--- src/rtl/bl_stream_pkg.sv ---
// Shared types for the 8-lane stream gather/scatter stage.
package bl_stream_pkg;

  localparam int LANES = 8;

  typedef enum logic [1:0] {
    ST_FILL  = 2'd0,
    ST_DRAIN = 2'd1,
    ST_EOS   = 2'd2
  } state_e;

  typedef logic [2:0] lane_idx_t;

endpackage

--- src/rtl/bl_deser8_lane.sv ---
// One output lane of the deserializer: row word, pending flag and EOS flag.
module bl_deser8_lane #(
  parameter int W = 16
) (
  input  logic         clock,
  input  logic         reset,
  input  logic         wr_en_i,
  input  logic [W-1:0] wr_data_i,
  input  logic         set_pend_i,
  input  logic         set_eflag_i,
  input  logic         clr_eflag_i,
  input  logic         b_i,
  output logic         e_o,
  output logic         v_o,
  output logic [W-1:0] d_o,
  output logic         pend_o,
  output logic         xfer_o
);

  logic [W-1:0] buf_q, buf_d;
  logic         pend_q, pend_d;
  logic         eflag_q, eflag_d;

  assign xfer_o = pend_q & ~b_i;

  always_comb begin
    buf_d   = buf_q;
    pend_d  = pend_q;
    eflag_d = eflag_q;
    if (wr_en_i) buf_d = wr_data_i;
    // A reload on the cycle of the last transfer must win over the clear.
    if (set_pend_i) begin
      pend_d  = 1'b1;
      eflag_d = set_eflag_i;
    end else begin
      if (xfer_o) pend_d = 1'b0;
      if (clr_eflag_i) eflag_d = 1'b0;
    end
  end

  always_ff @(posedge clock) begin
    if (!reset) begin
      buf_q   <= '0;
      pend_q  <= 1'b0;
      eflag_q <= 1'b0;
    end else begin
      buf_q   <= buf_d;
      pend_q  <= pend_d;
      eflag_q <= eflag_d;
    end
  end

  assign v_o    = pend_q;
  assign e_o    = pend_q & eflag_q;
  assign d_o    = eflag_q ? '0 : buf_q;
  assign pend_o = pend_q;

endmodule

--- src/rtl/bl_deser8_fsm.sv ---
// Scalar-to-8-lane stream deserializer: collects rows of 8 words, pads partial rows on EOS.
module bl_deser8_fsm
  import bl_stream_pkg::*;
#(
  parameter int W = 16
) (
  input  logic         clock,
  input  logic         reset,
  input  logic         a_e,
  input  logic         a_v,
  output logic         a_b,
  input  logic [W-1:0] a_d,
  output logic         s_e, t_e, u_e, v_e, w_e, x_e, y_e, z_e,
  output logic         s_v, t_v, u_v, v_v, w_v, x_v, y_v, z_v,
  input  logic         s_b, t_b, u_b, v_b, w_b, x_b, y_b, z_b,
  output logic [W-1:0] s_d, t_d, u_d, v_d, w_d, x_d, y_d, z_d,
  output logic [1:0]   statecase
);

  state_e    state_q, state_d;
  lane_idx_t idx_q, idx_d;
  logic      eos_pend_q, eos_pend_d;

  logic [LANES-1:0] wr_en, lane_b, lane_e, lane_v, lane_pend, lane_xfer;
  logic [W-1:0]     wr_data;
  logic [W-1:0]     lane_d [LANES];
  logic             set_pend, set_eflag, clr_eflag, all_clear;

  assign lane_b    = {z_b, y_b, x_b, w_b, v_b, u_b, t_b, s_b};
  assign all_clear = &(~lane_pend | lane_xfer);

  always_comb begin
    state_d    = state_q;
    idx_d      = idx_q;
    eos_pend_d = eos_pend_q;
    wr_en      = '0;
    wr_data    = a_d;
    set_pend   = 1'b0;
    set_eflag  = 1'b0;
    clr_eflag  = 1'b0;
    case (state_q)
      ST_FILL: begin
        if (a_v) begin
          if (!a_e) begin
            wr_en[idx_q] = 1'b1;
            if (idx_q == 3'd7) begin
              set_pend = 1'b1;
              idx_d    = '0;
              state_d  = ST_DRAIN;
            end else begin
              idx_d = idx_q + 3'd1;
            end
          end else if (idx_q == '0) begin
            set_pend  = 1'b1;
            set_eflag = 1'b1;
            state_d   = ST_EOS;
          end else begin
            // Pad the tail of the partial row with zeros before draining it.
            wr_data = '0;
            for (int k = 0; k < LANES; k++) begin
              if (k >= int'(idx_q)) wr_en[k] = 1'b1;
            end
            set_pend   = 1'b1;
            eos_pend_d = 1'b1;
            idx_d      = '0;
            state_d    = ST_DRAIN;
          end
        end
      end
      ST_DRAIN: begin
        if (all_clear) begin
          if (eos_pend_q) begin
            set_pend   = 1'b1;
            set_eflag  = 1'b1;
            eos_pend_d = 1'b0;
            state_d    = ST_EOS;
          end else begin
            state_d = ST_FILL;
          end
        end
      end
      ST_EOS: begin
        if (all_clear) begin
          clr_eflag = 1'b1;
          state_d   = ST_FILL;
        end
      end
      default: state_d = ST_FILL;
    endcase
  end

  always_ff @(posedge clock) begin
    if (!reset) begin
      state_q    <= ST_FILL;
      idx_q      <= '0;
      eos_pend_q <= 1'b0;
    end else begin
      state_q    <= state_d;
      idx_q      <= idx_d;
      eos_pend_q <= eos_pend_d;
    end
  end

  for (genvar k = 0; k < LANES; k++) begin : g_lane
    bl_deser8_lane #(.W(W)) u_lane (
      .clock      (clock),
      .reset      (reset),
      .wr_en_i    (wr_en[k]),
      .wr_data_i  (wr_data),
      .set_pend_i (set_pend),
      .set_eflag_i(set_eflag),
      .clr_eflag_i(clr_eflag),
      .b_i        (lane_b[k]),
      .e_o        (lane_e[k]),
      .v_o        (lane_v[k]),
      .d_o        (lane_d[k]),
      .pend_o     (lane_pend[k]),
      .xfer_o     (lane_xfer[k])
    );
  end

  assign a_b       = !reset || (state_q != ST_FILL);
  assign statecase = state_q;

  assign {z_e, y_e, x_e, w_e, v_e, u_e, t_e, s_e} = lane_e;
  assign {z_v, y_v, x_v, w_v, v_v, u_v, t_v, s_v} = lane_v;
  assign s_d = lane_d[0];
  assign t_d = lane_d[1];
  assign u_d = lane_d[2];
  assign v_d = lane_d[3];
  assign w_d = lane_d[4];
  assign x_d = lane_d[5];
  assign y_d = lane_d[6];
  assign z_d = lane_d[7];

endmodule

--- config.mk ---
export PLATFORM = ihp-sg13g2
export DESIGN_NAME = bl_deser8_fsm
export DESIGN_NICKNAME = d
export VERILOG_FILES = /design/src/rtl/bl_stream_pkg.sv /design/src/rtl/bl_deser8_lane.sv /design/src/rtl/bl_deser8_fsm.sv
export SDC_FILE = /design/constraint.sdc
export NUM_CORES = 1
export LEC_CHECK = 0
export ABC_AREA = 0
export BUFFER_PORTS_ARGS = -buffer_cell sg13g2_buf_2
export CORE_ASPECT_RATIO = 0.8
export CORE_MARGIN = 20
export CORE_UTILIZATION = 30
export DETAILED_ROUTE_END_ITERATION = 16
export PLACE_DENSITY_LB_ADDON = 0.12
export SLEW_MARGIN = 20
export SYNTH_ARGS = -nofsm -noshare
export SYNTH_HDL_FRONTEND = slang
export SYNTH_HIERARCHICAL = 1
export SYNTH_SLANG_ARGS = --single-unit
--- constraint.sdc ---
create_clock -name clock -period 1.8 [get_ports clock]
set_input_delay 0.36 -clock clock [delete_from_list [all_inputs] [get_ports clock]]
set_output_delay 0.36 -clock clock [all_outputs]
set_load 0.005 [all_outputs]
==> impl_metrics.tcl, run 1 <==
set metrics [dict create \
    path_max_fanout 8 \
    drc 0 \
    wire_per_inst_um 29.3 \
    synth_area_leaders "dfrbpq_1, nor2b_1, mux2_1" \
    areaGrowthSynthToFinish_pct 25.4 \
    timing.slew.headroom_pct 73.8 \
    mostFrequentLayoutCells "buf_2, nor2b_1, dfrbpq_1, tiehi, and2_1" \
    finalClockSkew_ps 3.67 \
    antenna_left 0 \
    io_buffers 174 \
    via_per_inst 4.97 \
    syn_inst 765 \
    die_x_um 289 \
    hold_viol_final 0 \
    yosys.area_share.simple_pct 22.7 \
    multiInputGateArea_mm2 0.00617 \
    io_pins 175 \
    outcome "finished, violations left" \
    design_power_total_mw 9.10 \
    p_leak_nw 1930 \
    yosysSeqAreaShare_pct 49.4 \
    grt-ovfl-total 0 \
    clock_sinks 150 \
    violations "fanout limit" \
    path_clk_slew_ps 30 \
    ir_drop_mv 12.1 \
    grt_antenna_before_repair 0 \
    startpoint_type "flop" \
    synth.mux.area_fraction_pct 16.2 \
    yosys_warnings 11 \
    grt_pass1_vias 6421 \
    gp_congestion 0.554 \
    routed_wl_um 34300 \
    start_util_pct 31.0 \
    die_y_um 239 \
    required_ps 2050 \
    routed-via-count 5811 \
    maxSlewViolCount 0 \
    drt-initial-drc-count 201 \
    worst_pin_slew_ps 658 \
    rows 51 \
    criticalPathCategory "reg -> reg" \
    fmax_mhz 607 \
    synth.distinct_cells 31 \
    finalCritPeriodShare_pct 91.6 \
    die-area_mm2 0.0691 \
    synth-compound-area-share_pct 2.59 \
    coreArea_mm2 0.0479 \
    cts_buffer_depth 3 \
    gr-usage-all-layers_pct 6.53 \
    num-fill-cells 3059 \
    cp-end-kind "flop" \
    grt_setup_unrepaired "false" \
    syn_avg_cell_area_um2 19.5 \
    root_buffer "buf_8" \
    synth_comb_area_leader "simple AND/OR/NAND/NOR gates" \
    min_period_ps 1650 \
    drv_fanout 1 \
    dp_cells 1111 \
    grt_start_max_net_pins 17 \
    cts_tree "built" \
    cts-buffers-inserted 49 \
    holdBufCountCts 0 \
    synth.cell_area_mm2 0.0149 \
    netlist.area_leader.share_pct 49.4 \
    drive_gt1_share_pct 25.9 \
    clock_latency_ps 370 \
    final_cells 1170 \
    antenna_cells 0 \
    final.setup.tns_ps 0 \
    yosys.area.top_type "dfrbpq_1" \
    final_common_cell "buf_2" \
    postCtsSetupBuffers 0 \
    seq_area_mm2 0.00735 \
    drv_cap 0 \
    hpwl_um 26800 \
    cts_max_level 5 \
    synthXorXnorAreaFrac_pct 0 \
    synth_ff_type "dfrbpq_1" \
    critPathArrivalTime_ps 1900 \
    firstDrtPassIters 4 \
    min_path_type "in -> reg" \
    synth-seq-cells 150 \
    nWellTaps 0 \
    nets 1190 \
    finalSetupViolations 0 \
    holdWs_ps 188 \
    powerDensity_mw_per_mm2 488 \
    grt_pass1_wl_um 49900 \
]
-- registers in the layout (all words and copies together) (netlist names) --
name	count
statecase	2
g_lane.u_lane/buf_q	128
g_lane.u_lane/eflag_q	8
idx_q	3
g_lane.u_lane/pend_o	8
eos_pend_q	1
-- where the power goes --
| part | internal, mW | total (mW) | switching (mW) |
|---|---|---|---|
| clock network | 2.65 | 3.85 | 1.20 |
| logic | 0.280 | 0.579 | 0.299 |
| registers | 4.63 | 4.67 | 0.0388 |
-- worst max-delay path, stage by stage (launching register included) --
cell,delay (ps)
dfrbpq_1,220
nor2_2,140
a21oi_1,120
and2_1,150
buf_1,120
nor2b_1,460
mux2_2,230
and2_1,90
-- path summary, 6_finish.rpt --
check	slack (ps)	to	cells past startpoint	startpoint
setup / recovery	150	g_lane[3].u_lane/buf_q[9]	7	idx_q[0]
hold reg to reg	310	g_lane[7].u_lane/eflag_q	2	g_lane[7].u_lane/eflag_q
hold / removal	190	g_lane[4].u_lane/pend_o	3	w_b
setup reg to reg	150	g_lane[3].u_lane/buf_q[9]	7	idx_q[0]
-- per-stage QoR --
stage / setup WS [ps] / util, % / area [um^2]
6_report: 152 / 38.9 / 18700
5_1_grt: 8.68 / 38.9 / 18700
4_1_cts: 92.9 / 38.9 / 18700
3_5_place_dp: 31.4 / 35.7 / 17100
3_3_place_gp: 57.6 / 35.7 / 17100
2_1_floorplan: 152 / - / 15900
-- cell usage after synthesis (3+ instances only) --
master and count:
nand4_1 4, dfrbpq_1 150, nor2_1 6, a21o_1 3, mux2_2 48, nand2b_1 18
a21oi_1 21, nor3_1 4, tiehi 9, buf_8 9, inv_1 10, buf_16 16
buf_2 17, and2_1 140, nor2b_1 170, buf_1 19, o21ai_1 14, mux2_1 80
nand3_1 10
-- timing repair --
action	in CTS	in global routing
resized for setup	0	1
endpoints found under the setup margin	0	8
endpoints found under the hold margin	0	0
-- final cells by class --
class	instances	share of cell area, %
Sequential cell	150	39.4
Multi-Input combinational cell	534	33.1
Timing Repair Buffer	267	13.1
Clock buffer	49	8.06
Tie cell	150	5.83
Clock inverter	10	0.292
Inverter	10	0.292
-- layer usage --
metal | track usage [%] | wire [um]
Metal2 | 14.4 | 17000
Metal3 | 11.8 | 16900
Metal4 | 0.131 | 409
Metal5 | 0 | 0
-- logic make-up (layout without fill, tap and decap cells) --
family                 after synthesis  in the layout
and+or+nand+nor                    366            366
DFF                                150            150
muxes                              128            128
buffers and inverters               72            336
AOI/OAI and AO/OA                   40             40
other                                9            150
Power figures use the tool's default switching activity.
==> run 2: changes to the inputs <==
- CORE_UTILIZATION: 30 -> 55
==> impl_metrics.tcl, run 2 (same netlist as run 1, synthesis figures left out) <==
set metrics [dict create \
    drive_gt1_share_pct 25.2 \
    grt_pass1_vias 6214 \
    final_common_cell "buf_2" \
    cts_max_level 5 \
    required_ps 2050 \
    io_buffers 174 \
    drc 0 \
    fmax_mhz 587 \
    final.setup.tns_ps 0 \
    drv_fanout 1 \
    min_period_ps 1700 \
    cts_buffer_depth 3 \
    cts-buffers-inserted 49 \
    rows 38 \
    start_util_pct 56.5 \
    clock_latency_ps 380 \
    clock_sinks 150 \
    routed_wl_um 30500 \
    grt_setup_unrepaired "true" \
    gr-usage-all-layers_pct 9.78 \
    antenna_left 0 \
    antenna_cells 0 \
    drt-initial-drc-count 179 \
    drv_cap 0 \
    areaGrowthSynthToFinish_pct 24.5 \
    critical_path.startpoint "idx_q[0]" \
    seq_area_mm2 0.00735 \
    startpoint_type "flop" \
    grt_pass1_wl_um 45400 \
    finalSetupViolations 0 \
    critPathArrivalTime_ps 1950 \
    mostFrequentLayoutCells "buf_2, nor2b_1, dfrbpq_1, tiehi, and2_1" \
    powerDensity_mw_per_mm2 488 \
    violations "fanout limit" \
    postCtsSetupBuffers 0 \
    routed-via-count 5870 \
    coreArea_mm2 0.0263 \
    num-fill-cells 1214 \
    fin_util_pct 70.3 \
    hpwl_um 23300 \
    hold_viol_final 0 \
    max_flop_register "g_lane.u_lane/buf_q" \
    wire_per_inst_um 26.2 \
    io_pins 175 \
    die_x_um 224 \
    die-area_mm2 0.0419 \
    outcome "finished, violations left" \
    worst_pin_slew_ps 747 \
    dpl_worst_slack_ps -8.15 \
    maxSlewViolCount 0 \
    path_max_fanout 8 \
    min-delay-start "v_b" \
    cp-end-kind "flop" \
    ir_drop_mv 12.4 \
    cts_tree "built" \
    multiInputGateArea_mm2 0.00617 \
    p_leak_nw 622 \
    grt_start_max_net_pins 17 \
    r2r_start "idx_q[0]" \
    root_buffer "buf_8" \
    nets 1185 \
    firstDrtPassIters 4 \
    fin_ws_ps 97.4 \
    timing.slew.headroom_pct 70.2 \
    die_y_um 187 \
    nWellTaps 0 \
    min_path_type "in -> reg" \
    via_per_inst 5.04 \
    grt-ovfl-total 0 \
    design_power_total_mw 9.03 \
    gp_congestion 0.585 \
    finalCritPeriodShare_pct 94.6 \
    path_clk_slew_ps 20 \
    grt_antenna_before_repair 0 \
    criticalPathCategory "reg -> reg" \
    finalClockSkew_ps 21.1 \
    largest_reg_flops 128 \
]
-- run 2: changes by cell type in the layout (fill, tap and decap cells not counted), sizes merged --
cell / delta
buf: -5
-- run 2: final cells by class --
| class | instances | area share [%] |
|---|---|---|
| clock buffers | 49 | 8.12 |
| clock inverters | 10 | 0.294 |
| inverters | 10 | 0.294 |
| multi-input cells | 534 | 33.3 |
| flip-flops and latches | 150 | 39.7 |
| tie cells | 150 | 5.88 |
| repair buffers | 262 | 12.4 |
-- run 2: per-stage QoR --
step                cells  cell area, um^2  hold WS, ps
finish               1165            18500          183
global route         1165            18500          111
CTS                  1165            18500          170
detailed placement   1106            17000          330
global placement     1106            17000          328
floorplan             906            15900          278
-- run 2: worst max-delay path, cell delays in order (launching register included) --
cell and delay [ps]:
dfrbpq_1 220, nor2_2 130, a21oi_1 110, and2_1 180
buf_1 170, nor2b_1 480, mux2_1 210, and2_1 100
-- run 2: final timing paths --
path                                             endpoint  slack, ps  cells past startpoint
worst max register to register  g_lane[0].u_lane/buf_q[6]        100                      7
worst min-delay path              g_lane[3].u_lane/pend_o        180                      3
worst min register to register    g_lane[1].u_lane/pend_o        340                      2
worst max-delay path            g_lane[0].u_lane/buf_q[6]        100                      7
-- run 2: power breakdown --
group	internal, mW	switching, mW	total [mW]
logic	0.270	0.286	0.556
registers	4.63	0.0425	4.67
clock network	2.65	1.15	3.80
-- run 2: timing repair --
action	in CTS	in global routing
endpoints found under the hold margin	0	0
hold buffers	0	0
resized for setup	0	2
setup endpoints to repair	0	63
-- run 2: metal layers --
metal	share of wire, %	vias up	track usage (%)	routed length, um
Metal4	1.2	0	0.0653	357
Metal2	51	2571	22.8	15500
Metal1	-	3247	-	-
Metal5	0	-	0	0
Metal3	48	52	16.9	14700
==> run 3: changes to the inputs <==
- SYNTH_HIERARCHICAL: 1 -> default
==> impl_metrics.tcl, run 3 <==
set metrics [dict create \
    drive_gt1_share_pct 18.7 \
    antenna_cells 0 \
    synth_area_leaders "dfrbpq_1, a21oi_1, nor2b_1" \
    hold_viol_final 0 \
    hpwl_um 26200 \
    antenna_left 0 \
    holdBufCountCts 0 \
    p_int_mw 7.28 \
    switching_power_mw 1.60 \
    p_leak_nw 519 \
    path_clk_slew_ps 30 \
    powerDensity_mw_per_mm2 485 \
    path_max_fanout 8 \
    grt_antenna_before_repair 0 \
    yosysMostFrequentCell "dfrbpq_1" \
    p_clk_share_pct 43.0 \
    violations "fanout limit" \
    critPathArrivalTime_ps 1220 \
    fmax_mhz 635 \
    cts_resized 0 \
    nets 1320 \
    synthTopCellsByCount "dfrbpq_1, a21oi_1, nor2b_1" \
    criticalPathCategory "reg -> out" \
    cp_common_cell "buf_1" \
    start_util_pct 56.4 \
    clock_sinks 143 \
    yosys_warnings 1 \
    top_usage_layer "Metal2" \
    maxSlewViolCount 0 \
    ff2ff_path_depth 6 \
    use_metal3_pct 18.8 \
    mostFrequentLayoutCells "buf_2, dfrbpq_1, tiehi" \
    routed_wl_um 35100 \
    grt_pass1_vias 7628 \
    hold_depth 2 \
    firstDrtPassIters 5 \
    path_cells "buf_1 > buf_1 > nor2b_1 > buf_2" \
    required_ps 1440 \
    timing.slew.headroom_pct 82.1 \
    finalClockSkew_ps 5.12 \
    root_buffer "buf_8" \
    synth-seq-cells 143 \
    startpoint_type "flop" \
    via_per_inst 5.88 \
    cts_buffer_depth 3 \
    synth_ff_type "dfrbpq_1" \
    drc 0 \
    clock_latency_ps 370 \
    outcome "finished, violations left" \
    gp_congestion 0.571 \
    cts_max_level 5 \
    die_y_um 183 \
    finalCritPeriodShare_pct 87.5 \
    areaGrowthSynthToFinish_pct 30.4 \
    rows 37 \
    num-fill-cells 1172 \
    wire_per_inst_um 26.9 \
    worst_pin_slew_ps 448 \
    finalSetupViolations 0 \
    ir_drop_mv 9.03 \
    syn_avg_cell_area_um2 15.7 \
    min_path_type "in -> reg" \
    io_buffers 174 \
    use_metal2_pct 27.3 \
    grt-ovfl-total 0 \
    cts_tree "built" \
    coreArea_mm2 0.0249 \
    pwr-share-comb_pct 6.9 \
    die_x_um 219 \
    synth.distinct_cells 29 \
    max_flop_register "g_lane.u_lane.buf_q" \
    postCtsSetupBuffers 0 \
    yosysSeqAreaShare_pct 49.9 \
    holdWs_ps 180 \
    power_frac_seq_pct 50.1 \
    nWellTaps 0 \
    final.setup.tns_ps 0 \
    cts-buffers-inserted 49 \
    grt_use_metal4_pct 0.510 \
    final_common_cell "buf_2" \
    drv_fanout 1 \
    syn_inst 892 \
    io_pins 175 \
    gr-usage-all-layers_pct 11.4 \
    yosys.area.top_type "dfrbpq_1" \
    drv_cap 0 \
    min_period_ps 1580 \
    crit_path_top_delay_cell "dfrbpq_1" \
    largest_reg_flops 128 \
    die-area_mm2 0.0400 \
    grt_pass1_wl_um 52700 \
    grt_start_max_net_pins 17 \
    critical-path-max-stage-delay_ps 340 \
    grt_setup_unrepaired "false" \
    drt-initial-drc-count 531 \
    routed-via-count 7670 \
    netlist.area_leader.share_pct 49.9 \
    cp-end-kind "output pin" \
    switching_share_pct 18.1 \
    synth.cell_area_mm2 0.0140 \
]
==> run 3: changes by cell type after synthesis, moves of 47 or more <==
cell,delta
and2_1,-128
a21oi_1,+120
nand4_1,+98
o21ai_1,+89
mux2_1,-74
mux2_2,-48
nand2_1,+47
==> run 3: metal layers <==
metal / up-vias / wire length [um]
Metal2: 3489 / 17300
Metal3: 243 / 16100
Metal5: - / 88
Metal1: 3928 / -
Metal4: 10 / 1590
==> run 3: power by group through the flow <==
stage	registers [mW]	clock network (mW)	logic, mW
floorplan	4.46	0	0.393
global placement	4.48	0	0.587
detailed placement	4.48	0	0.596
CTS	4.45	3.83	0.601
global route	4.45	3.97	0.674
finish	4.45	3.82	0.612
==> run 3: worst max-delay path: cells and delay by family, from the launching register on <==
family / cells / cell delay (ps)
flip-flops: 1 / 340
AND/OR/NAND/NOR: 1 / 60
buffers and inverters: 3 / 440
==> run 3: final timing paths <==
path,start,end,slack [ps]
setup / recovery,g_lane[3].u_lane.eflag_q,y_d[7],220
setup reg to reg,idx_q[0],g_lane[7].u_lane.buf_q[6],310
hold / removal,reset,idx_q[0],180
hold reg to reg,g_lane[0].u_lane.buf_q[6],g_lane[0].u_lane.buf_q[6],300
==> run 3: cells by family (layout without fill, tap and decap cells) <==
family / Yosys count / in the layout / synth area share [%]
AND/OR/NAND/NOR: 356 / 356 / 24.0
AO/OA/AOI/OAI: 257 / 257 / 16.8
flip-flops: 143 / 143 / 49.9
buffers and inverters: 129 / 400 / 8.45
multiplexers: 6 / 6 / 0.775
other: 1 / 143 / 0.0517
==> run 3: final cells by class <==
class | count | area, um^2 | share of cell area (%)
inverter | 5 | 27.2 | 0.149
timing repair buffer | 331 | 2820 | 15.4
multi-input combinational | 619 | 5840 | 31.9
clock buffer | 49 | 1500 | 8.21
tie | 143 | 1040 | 5.67
clock inverter | 15 | 81.6 | 0.446
sequential | 143 | 7010 | 38.2
==> run 3: per-stage QoR <==
step,total power [mW],utilization [%],area [um^2],instances,setup slack [ps]
detailed placement,5.08,67.2,16700,1241,282
floorplan,4.86,-,15100,1034,575
finish,8.88,73.5,18300,1305,225
CTS,8.88,73.5,18300,1305,176
global placement,5.07,67.2,16700,1241,319
global route,9.10,73.5,18300,1305,104
